File: src/rtl/booth_pkg.sv
// Shared types and helpers for the Booth MAC datapath.
// States, default widths and saturation bounds used by the accumulator.
package booth_pkg;

  localparam int PROD_W_DEF = 8;

  typedef enum logic [1:0] {
    IDLE  = 2'd0,
    ACCUM = 2'd1,
    DONE  = 2'd2
  } acc_state_t;

  function automatic logic [63:0] sat_max(input int w);
    return (64'd1 << (w - 1)) - 64'd1;
  endfunction

  function automatic logic [63:0] sat_min(input int w);
    return ~sat_max(w);
  endfunction

endpackage

File: src/rtl/booth_sat_add.sv
// Signed adder with overflow detect; clamps when BOOTH_ACC_SATURATE_EN
// is defined, otherwise wraps modulo 2**W.
module booth_sat_add
  import booth_pkg::*;
#(
  parameter int W = 16
) (
  input  logic [W-1:0] a,
  input  logic [W-1:0] b,
  output logic [W-1:0] sum,
  output logic         ovf
);

  logic [W-1:0] raw;

  assign raw = a + b;
  assign ovf = (a[W-1] == b[W-1]) &&
               (raw[W-1] != a[W-1]);

`ifdef BOOTH_ACC_SATURATE_EN
  localparam logic [W-1:0] MAX_V = W'(sat_max(W));
  localparam logic [W-1:0] MIN_V = W'(sat_min(W));

  // both operands share a sign on overflow, so a's sign picks the rail
  assign sum = !ovf    ? raw   :
               a[W-1]  ? MIN_V : MAX_V;
`else
  assign sum = raw;
`endif

endmodule

File: src/rtl/booth_product_accumulator.sv
// Sums a job of LEN signed products into a wide accumulator.
// Build option BOOTH_ACC_SATURATE_EN selects clamping instead of wrap.
module booth_product_accumulator
  import booth_pkg::*;
#(
  parameter int PROD_W = PROD_W_DEF,
  parameter int ACC_W  = 16,
  parameter int LEN_W  = 4
) (
  input  logic              clk,
  input  logic              rst_n,
  input  logic              start,
  input  logic [LEN_W-1:0]  len,
  input  logic              prod_valid,
  output logic              prod_ready,
  input  logic [PROD_W-1:0] product,
  output logic              acc_valid,
  input  logic              acc_ready,
  output logic [ACC_W-1:0]  acc_out,
  output logic              busy,
  output logic              overflow
);

  acc_state_t state, state_n;

  logic [ACC_W-1:0] acc, acc_n;
  logic [ACC_W-1:0] ext, sum;
  logic             ovf_r, ovf_n, add_ovf;
  logic [LEN_W-1:0] rem, rem_n;

  logic signed [PROD_W-1:0] prod_s;

  assign prod_s = product;
  assign ext    = ACC_W'(prod_s);

  booth_sat_add #(.W(ACC_W)) u_add (
    .a   (acc),
    .b   (ext),
    .sum (sum),
    .ovf (add_ovf)
  );

  always_ff @(posedge clk or negedge rst_n) begin
    if (!rst_n) begin
      state <= IDLE;
      acc   <= '0;
      ovf_r <= 1'b0;
      rem   <= '0;
    end else begin
      state <= state_n;
      acc   <= acc_n;
      ovf_r <= ovf_n;
      rem   <= rem_n;
    end
  end

  always_comb begin
    state_n = state;
    acc_n   = acc;
    ovf_n   = ovf_r;
    rem_n   = rem;
    case (state)
      IDLE: begin
        if (start) begin
          acc_n   = '0;
          ovf_n   = 1'b0;
          rem_n   = len;
          state_n = (len == '0) ? DONE : ACCUM;
        end
      end
      ACCUM: begin
        if (prod_valid) begin
          acc_n = sum;
          ovf_n = ovf_r | add_ovf;
          rem_n = rem - 1'b1;
          if (rem == LEN_W'(1))
            state_n = DONE;
        end
      end
      DONE: begin
        if (acc_ready)
          state_n = IDLE;
      end
      default: state_n = IDLE;
    endcase
  end

  assign prod_ready = (state == ACCUM);
  assign acc_valid  = (state == DONE);
  assign busy       = (state != IDLE);
  assign acc_out    = acc;
  assign overflow   = ovf_r;

endmodule
File: config.mk
export PLATFORM = ihp-sg13g2
export DESIGN_NAME = booth_product_accumulator
export DESIGN_NICKNAME = d
export VERILOG_FILES = /design/src/rtl/booth_pkg.sv /design/src/rtl/booth_sat_add.sv /design/src/rtl/booth_product_accumulator.sv
export SDC_FILE = /design/constraint.sdc
export NUM_CORES = 1
export LEC_CHECK = 0
export ABC_AREA = 1
export BUFFER_PORTS_ARGS = -buffer_cell sg13g2_buf_2
export CORE_UTILIZATION = 35
export DETAILED_ROUTE_END_ITERATION = 7
export PLACE_DENSITY = 0.54
export SYNTH_ARGS = -nofsm -noshare
export SYNTH_HDL_FRONTEND = slang
export SYNTH_SLANG_ARGS = --single-unit
File: constraint.sdc
create_clock -name clk -period 2.14 [get_ports clk]
set_input_delay 0.107 -clock clk [delete_from_list [all_inputs] [get_ports clk]]
set_output_delay 0.107 -clock clk [all_outputs]
set_load 0.01 [all_outputs]
* Word level (Yosys, flattened, before mapping)
Cells that the tools add are included.
Widths: inputs -> output; s select.
** Storage, ports and cells
- Output and inout bits :: 20
- Register bits :: 23
** Cells by class
- Reductions and logical operators :: 7
- Add/subtract/negate cells :: 2
- Multiplexer cells :: 15
- Bitwise gates (word level) :: 1
- Equality and inequality tests :: 9
** Operators by type and width (count)
- $mux 16 :: 2
- $pmux 16 s2 :: 1
- $add 16x16->16 :: 1
- $mux 2 :: 5
- $mux 4 :: 2
- $pmux 4 s2 :: 1
- $pmux 2 s3 :: 1
- $eq 4x1->1 const B :: 1
- $logic_not 4->1 :: 1
- $ne 2x1->1 const B :: 2
- $ne 2x2->1 const B :: 2
- $reduce_and 4->1 :: 1
- $reduce_bool 2->1 :: 2
- $sub 4x1->4 const B :: 1
- $reduce_and 3->1 :: 1
- $eq 2x1->1 const B :: 1
- $eq 2x2->1 const B :: 1
- $logic_not 2->1 :: 1
- $mux 1 :: 2
- $pmux 1 s2 :: 1
- $eq 1x1->1 :: 1
- $logic_and 1x1->1 :: 1
- $ne 1x1->1 :: 1
- $or 1x1->1 :: 1

* Depth between registers and ports, before layout
Gate-level depths: netlist of the first run.
- Depth after elaboration :: 6
- Gate-level depth with buffers :: 20
- Gate-level depth less buffers :: 20

* Hierarchy
A second synthesis of the first run with hierarchy kept.
** Unflattened totals
- Cell total of the unflattened synthesis :: 250
- Area total of the unflattened synthesis :: 3117.1 sq um
** Modules (own cells, without submodules)
- booth_product_accumulator :: cells each 139, times used 1, area each 2064.8 sq um
- booth_sat_add :: cells each 111, times used 1, area each 1052.4 sq um

* Worst setup path before layout of the first run
No wires, ideal clock.
- Path type :: reg-to-reg
- Start point :: register acc[0], in the netlist acc_out[0]
- End point :: register acc[14], in the netlist acc_out[14]
- Cell stages (with the launch flop) :: 21
- Setup slack :: 0.557 ns
- Required time :: 2.023 ns
- Arrival :: 1.466 ns
- Period minus slack after synthesis :: 1.583 ns
- Setup time :: 0.117 ns
- Path through :: dfrbpq_1 nand2_2 o21ai_1 nand2_2 nand2_2 nand2_2 nand3_1 nand3_1 nand2_1 nand2_2 nand2_2 nand4_1 nand2_2 nand3_1 nand2_2 nand3_1 nand2_1 nand2_1 nand2_1 nand2_1 nand2_1
** On the way
- Longest elaborated chain between the ends :: 3
** RTL lines
- start: declaration :: line booth_product_accumulator.sv:26 : logic [ACC_W-1:0] acc, acc_n;
- start signal: assignment :: line booth_product_accumulator.sv:51 : acc <= acc_n;
- $add 16x16->16 :: line booth_sat_add.sv:16 : assign raw = a + b;
- $mux 16 :: line booth_product_accumulator.sv:72 : if (prod_valid) begin
- $pmux 16 s2 :: line booth_product_accumulator.sv:62 : case (state)
Every way passes these cells. The select of a mux whose other input is x is not followed.
A chain may end at the register's enable or synchronous reset.

* Worst setup path after layout of the first run
Same ends and word-level chain as after synthesis.

==> flow_summary.json, run 1 <==
{
  "vias": 1498,
  "syn-num-nets": 244,
  "die_x_um": 126,
  "status": "completed",
  "final_hold_viol_count": 0,
  "die_y_um": 126,
  "cts_buffer_depth": 2,
  "grt_use_metal2": 0.114,
  "drv_fanout": 0,
  "n_tap_cell": 0,
  "fin_util": 0.420,
  "wirelength_um": 5530,
  "ys.flop_type": "dfrbpq_1",
  "placed_area_um2": 3210,
  "vdd_drop_max_uv": 2670,
  "maxCapViolCount": 0,
  "grtUsageTotal": 0.0506,
  "diodes": 0,
  "netlist.area_leader.share": 0.390,
  "synth_area_um2": 2890,
  "grt_use_metal3": 0.0904,
  "endpoint_kind": "register",
  "drt_first_iter_violations": 48,
  "ys_top_cells_by_area": "dfrbpq_1, nand2_1, o21ai_1",
  "dr.pass1.iters": 4,
  "grt_pass1_vias": 1566,
  "grt_antenna_before_repair": 0,
  "postSynthCellCount": 227,
  "fin_worst_skew_ns": 0.00376,
  "fin_tns_setup_ns": 0,
  "synth-seq-cells": 23,
  "post_synth.cell_area_avg_um2": 12.7,
  "initial_core_util": 0.369,
  "grt_max_degree": 9,
  "max_freq_mhz": 570,
  "grt_first_pass_wirelength_um": 8960,
  "overflow": 0,
  "ctsResizeCount": 0,
  "die_area_um2": 15900,
  "cp-start-kind": "register",
  "hpwl_um": 4410,
  "cts_buffers": 5,
  "synth_top_cell_by_area": "dfrbpq_1",
  "setup-violations-final": 0,
  "vias_per_cell": 5.45,
  "clk_pin_slew_ns": 0.05,
  "hold_class": "input pin to asynchronous set/reset pin",
  "htreeDepth": 2,
  "leakage_nw": 295,
  "routedWlPerCell_um": 20.1,
  "crit_required_ns": 2.22,
  "fin_crit_sh": 0.820,
  "arrival_ns": 1.83,
  "crit_type": "register to register",
  "post-route-cell-area_um2": 3290,
  "busiest_layer": "Metal2",
  "slew_viol_final": 0,
  "antenna_left": 0,
  "pin_count": 37,
  "rsz0062_at_grt": "no",
  "cts_tree": "built",
  "gr-usage-metal4": 0,
  "gp_congestion": 0.473,
  "clkSinkCount": 23,
  "fill_cells": 512,
  "period_minus_slack_ns": 1.75,
  "nets": 293,
  "drive_gt1_frac": 0.185,
  "hold_buffers": 0,
  "clock_latency_ns": 0.20,
  "worst_pin_slew_ns": 0.328,
  "synthToLayoutAreaGrowth_pct": 13.8,
  "finalPower_mw": 1.92,
  "slew_headroom": 0.869,
  "drc": 0,
  "seq_area_frac_synth": 0.390,
  "core_area_um2": 7850,
  "worstPathMaxFanout": 4,
  "port_buffers": 36,
  "postCtsSetupBuffers": 0,
  "rows": 23,
  "power_density_nw_per_um2": 583,
  "synth_cell_types": 22,
  "cts_root_buffer": "buf_4",
  "synth_warnings": 1
}
## sequential cells by signal (all words and copies together) (netlist names)
register and flops:
acc_out 16, rem 4, state 2, overflow 1
## cell usage in the layout (no fill, tap or decap)
cell type | synthesis | routed
nand2b_1 | 4 | 4
dfrbpq_1 | 23 | 23
nand3b_1 | 1 | 1
a21o_1 | 3 | 3
a21oi_1 | 11 | 11
buf_4 | 0 | 5
buf_1 | 1 | 10
a22oi_1 | 3 | 3
a21oi_2 | 1 | 1
nor4_1 | 1 | 1
nand2_1 | 52 | 52
o21ai_1 | 35 | 35
inv_1 | 28 | 29
nand3_1 | 11 | 11
xor2_1 | 10 | 10
nor2_1 | 21 | 21
nand4_1 | 2 | 2
and2_1 | 2 | 2
nor2b_1 | 4 | 4
nor3_1 | 1 | 1
nand2_2 | 9 | 9
xnor2_1 | 1 | 1
buf_2 | 0 | 36
## logic make-up after synthesis
| group | share of synthesized area |
|---|---|
| AOI/OAI and AO/OA | 0.174 |
| xor gates and xnor gates | 0.0552 |
| and+or+nand+nor | 0.302 |
| DFF | 0.390 |
| buffers and inverters | 0.0797 |
## per-layer routing
metal   share of wire  wire length (um)
Metal5              0                 0
Metal4          0.010                58
Metal3           0.48              2630
Metal2           0.51              2850
## final cells by class
class,instances,area [um^2],area share
clock buffers,5,72.6,0.0221
clock inverters,1,5.44,0.00165
inverters,28,152,0.0463
multi-input cells,172,1530,0.466
flip-flops and latches,23,1130,0.342
repair buffers,46,399,0.121
## per-stage QoR
| stage | std cells | setup WS (ns) | hold slack (ns) |
|---|---|---|---|
| after CTS | 275 | 0.371 | 0.104 |
| after detailed placement | 269 | 0.392 | 0.297 |
| final | 275 | 0.386 | 0.113 |
| after global placement | 269 | 0.418 | 0.297 |
| after floorplan | 227 | 0.557 | 0.204 |
| after global routing | 275 | 0.177 | 0.103 |
## cell usage after synthesis, types with 2 or more instances
| master | count |
|---|---|
| nand4_1 | 2 |
| nor2b_1 | 4 |
| a22oi_1 | 3 |
| nand2_2 | 9 |
| nand3_1 | 11 |
| nand2_1 | 52 |
| and2_1 | 2 |
| a21o_1 | 3 |
| xor2_1 | 10 |
| nand2b_1 | 4 |
| nor2_1 | 21 |
| a21oi_1 | 11 |
| inv_1 | 28 |
| dfrbpq_1 | 23 |
| buf_8 | 3 |
| o21ai_1 | 35 |
## power by group
part	switching (mW)	internal, mW
clock network	0.101	0.0878
registers	0.113	0.827
logic	0.467	0.323
total	0.682	1.24
## path summary, 6_finish.rpt
| check | from | end | slack (ns) | depth (start not counted) |
|---|---|---|---|---|
| max | acc_out[0]$_DFFE_PN0P_ | acc_out[14]$_DFFE_PN0P_ | 0.39 | 20 |
| min | rst_n | acc_out[11]$_DFFE_PN0P_ | 0.11 | 1 |
| max reg2reg | acc_out[0]$_DFFE_PN0P_ | acc_out[14]$_DFFE_PN0P_ | 0.39 | 20 |
| min reg2reg | rem[3]$_DFFE_PN0P_ | rem[3]$_DFFE_PN0P_ | 0.31 | 2 |
| max in group asynchronous | rst_n | acc_out[14]$_DFFE_PN0P_ | 1.53 | 3 |
| min in group clk | acc_ready | state[1]$_DFFE_PN0P_ | 0.11 | 4 |
## worst max-delay path, stage by stage, from the launching register on
cell	delay [ns]
dfrbpq_1	0.21
nand2_2	0.09
o21ai_1	0.15
nand2_2	0.08
nand2_2	0.05
nand2_2	0.07
nand3_1	0.06
nand3_1	0.12
nand2_1	0.08
nand2_2	0.06
nand2_2	0.04
nand4_1	0.11
nand2_2	0.06
nand3_1	0.09
nand2_2	0.06
nand3_1	0.09
nand2_1	0.05
nand2_1	0.05
nand2_1	0.04
nand2_1	0.05
nand2_1	0.04
Note: power is estimated with default switching activity, not from simulation.
==> run 2: changes to the inputs <==
--- a/config.mk
+++ b/config.mk
@@ -5,11 +5,11 @@
 export SDC_FILE = /design/constraint.sdc
 export NUM_CORES = 1
 export LEC_CHECK = 0
-export ABC_AREA = 1
+export ABC_AREA = 0
 export BUFFER_PORTS_ARGS = -buffer_cell sg13g2_buf_2
 export CORE_UTILIZATION = 35
 export DETAILED_ROUTE_END_ITERATION = 7
-export PLACE_DENSITY = 0.54
+export PLACE_DENSITY = 0.53
 export SYNTH_ARGS = -nofsm -noshare
 export SYNTH_HDL_FRONTEND = slang
 export SYNTH_SLANG_ARGS = --single-unit
==> constraint.sdc (replaced) <==
create_clock -name clk -period 1.8 [get_ports clk]
set_input_delay 0.09 -clock clk [delete_from_list [all_inputs] [get_ports clk]]
set_output_delay 0.09 -clock clk [all_outputs]
set_load 0.01 [all_outputs]
==> run 2 against run 1 <==
  * Core utilization is 0.28 points higher
  * Critical path depth shrank 13
  * Largest cell class unchanged
  * Setup slack got worse by 0.20 ns
  * Worst hold slack lost 0.033 ns
  * Power rose by 22%
  * Critical path type unchanged
==> flow_summary.json, run 2 <==
{
  "rows": 24,
  "wirelength_um": 6850,
  "fin_tns_setup_ns": 0,
  "grt_max_degree": 9,
  "path_buf_inv": 0,
  "worstPathMaxFanout": 7,
  "hold_class": "input pin to asynchronous set/reset pin",
  "synth-seq-cells": 23,
  "crit_family": "compound AO/OA/AOI/OAI gates",
  "leakage_nw": 324,
  "clock_latency_ns": 0.20,
  "crit_required_ns": 1.87,
  "diodes": 0,
  "worst_pin_slew_ns": 0.314,
  "dp_cells": 273,
  "synth_warnings": 1,
  "metal4_length_um": 108,
  "grt_first_pass_wirelength_um": 11000,
  "largest_reg_flops": 16,
  "crit_path_max_incr_delay_ns": 0.31,
  "maxCapViolCount": 0,
  "layout_commonest_cell": "buf_2",
  "mostFrequentLayoutCells": "buf_2, o21ai_1, dfrbpq_1",
  "rsz0062_at_grt": "no",
  "grt_antenna_before_repair": 0,
  "cts_tree": "built",
  "synth_top_cell_by_area": "dfrbpq_1",
  "power_density_nw_per_um2": 638,
  "cts_buffer_depth": 2,
  "drive_gt1_frac": 0.176,
  "hold_slack_ns": 0.0793,
  "die_x_um": 131,
  "ys.flop_type": "dfrbpq_1",
  "finalPower_mw": 2.34,
  "hold_buffers": 0,
  "vias_per_cell": 6.37,
  "drt_first_iter_violations": 107,
  "vdd_drop_max_uv": 3620,
  "slowest_stage": "nor4_2",
  "ys_top_cells_by_area": "dfrbpq_1, o21ai_1, nor2_1",
  "drc": 0,
  "status": "completed",
  "antenna_left": 0,
  "synth_area_um2": 3210,
  "grt_pass1_vias": 1808,
  "hpwl_um": 5270,
  "postCtsSetupBuffers": 0,
  "routedWlPerCell_um": 24.5,
  "pin_count": 37,
  "arrival_ns": 1.68,
  "crit_top_cell": "o21ai_1",
  "cts_buffers": 5,
  "final_hold_viol_count": 0,
  "setup-violations-final": 0,
  "fin_worst_skew_ns": 0.00825,
  "die_area_um2": 17100,
  "slew_viol_final": 0,
  "synth_cell_types": 33,
  "port_buffers": 36,
  "crit_type": "register to register",
  "cp-start-kind": "register",
  "post_synth.cell_area_avg_um2": 13.9,
  "final_cells": 279,
  "vias": 1776,
  "nets": 297,
  "cts_root_buffer": "buf_4",
  "grtUsageTotal": 0.0560,
  "endpoint_kind": "register",
  "n_tap_cell": 0,
  "die_y_um": 131,
  "htreeDepth": 2,
  "core_area_um2": 8670,
  "postSynthCellCount": 231,
  "gp_congestion": 0.497,
  "initial_core_util": 0.371,
  "drv_fanout": 0,
  "clk_pin_slew_ns": 0.05,
  "fin_crit_sh": 0.896,
  "syn-num-nets": 248,
  "slew_headroom": 0.875,
  "period_minus_slack_ns": 1.61,
  "overflow": 0,
  "max_freq_mhz": 620,
  "netlist.area_leader.share": 0.351,
  "dr.pass1.iters": 4,
  "clkSinkCount": 23,
  "fill_cells": 567,
  "seq_area_frac_synth": 0.351,
  "post-synth-top-count-cell": "o21ai_1",
  "path_cells": "a21oi_2 > o21ai_1 > a221oi_1 > nor4_2 > o21ai_1 > mux2_1 > o21ai_1",
  "wl_metal3_um": 3080,
  "yosys-top-cells-count": "o21ai_1, dfrbpq_1, nor2_1",
  "synthToLayoutAreaGrowth_pct": 14.0,
  "ctsResizeCount": 0,
  "drt-metal2-wl_um": 3660
}
## run 2: kinds of logic (layout without fill, tap and decap cells)
logic type                count (synthesis)  after routing  share of synthesized area
and+or+nand+nor                         114            114                      0.331
AOI/OAI and AO/OA                        58             58                      0.194
DFF                                      23             23                      0.351
buffers and inverters                    21             69                     0.0390
muxes                                     9              9                     0.0576
xor gates and xnor gates                  6              6                     0.0271
## run 2: area by class of cell
| class | instances | area, um^2 | share of cell area |
|---|---|---|---|
| inverter | 15 | 81.6 | 0.0223 |
| multi-input combinational | 187 | 1960 | 0.535 |
| clock inverter | 1 | 5.44 | 0.00149 |
| clock buffer | 5 | 72.6 | 0.0198 |
| sequential | 23 | 1130 | 0.308 |
| timing repair buffer | 48 | 414 | 0.113 |
## run 2: per-layer routing
layer	vias to the layer above	part of all wire	global-route usage
Metal5	-	0	0
Metal2	812	0.53	0.141
Metal4	0	0.016	0.000274
Metal1	943	-	-
Metal3	21	0.45	0.0893
## run 2: worst paths after layout
| kind | startpoint | end | slack, ns | depth (start not counted) |
|---|---|---|---|---|
| max reg2reg | acc_out[0]$_DFFE_PN0P_ | acc_out[10]$_DFFE_PN0P_ | 0.19 | 7 |
| max | acc_out[0]$_DFFE_PN0P_ | acc_out[10]$_DFFE_PN0P_ | 0.19 | 7 |
| min in group clk | len[2] | rem[2]$_DFFE_PN0P_ | 0.10 | 3 |
| min reg2reg | acc_out[6]$_DFFE_PN0P_ | acc_out[6]$_DFFE_PN0P_ | 0.35 | 2 |
| max in group asynchronous | rst_n | rem[3]$_DFFE_PN0P_ | 1.21 | 3 |
| min | rst_n | acc_out[0]$_DFFE_PN0P_ | 0.08 | 1 |
## run 2: report_power, final
part	internal [mW]	total [mW]	switching (mW)
Sequential	0.967	1.13	0.167
Combinational	0.442	0.974	0.532
Clock	0.104	0.228	0.123
Total	1.51	2.34	0.822
## run 2: metrics by stage
step | instance area (um^2) | setup WS, ns | util
2_1_floorplan | 3210 | 0.412 | -
3_3_place_gp | 3580 | 0.260 | 0.413
3_5_place_dp | 3580 | 0.206 | 0.413
4_1_cts | 3660 | 0.182 | 0.422
5_1_grt | 3660 | 0.0181 | 0.422
6_report | 3660 | 0.188 | 0.422
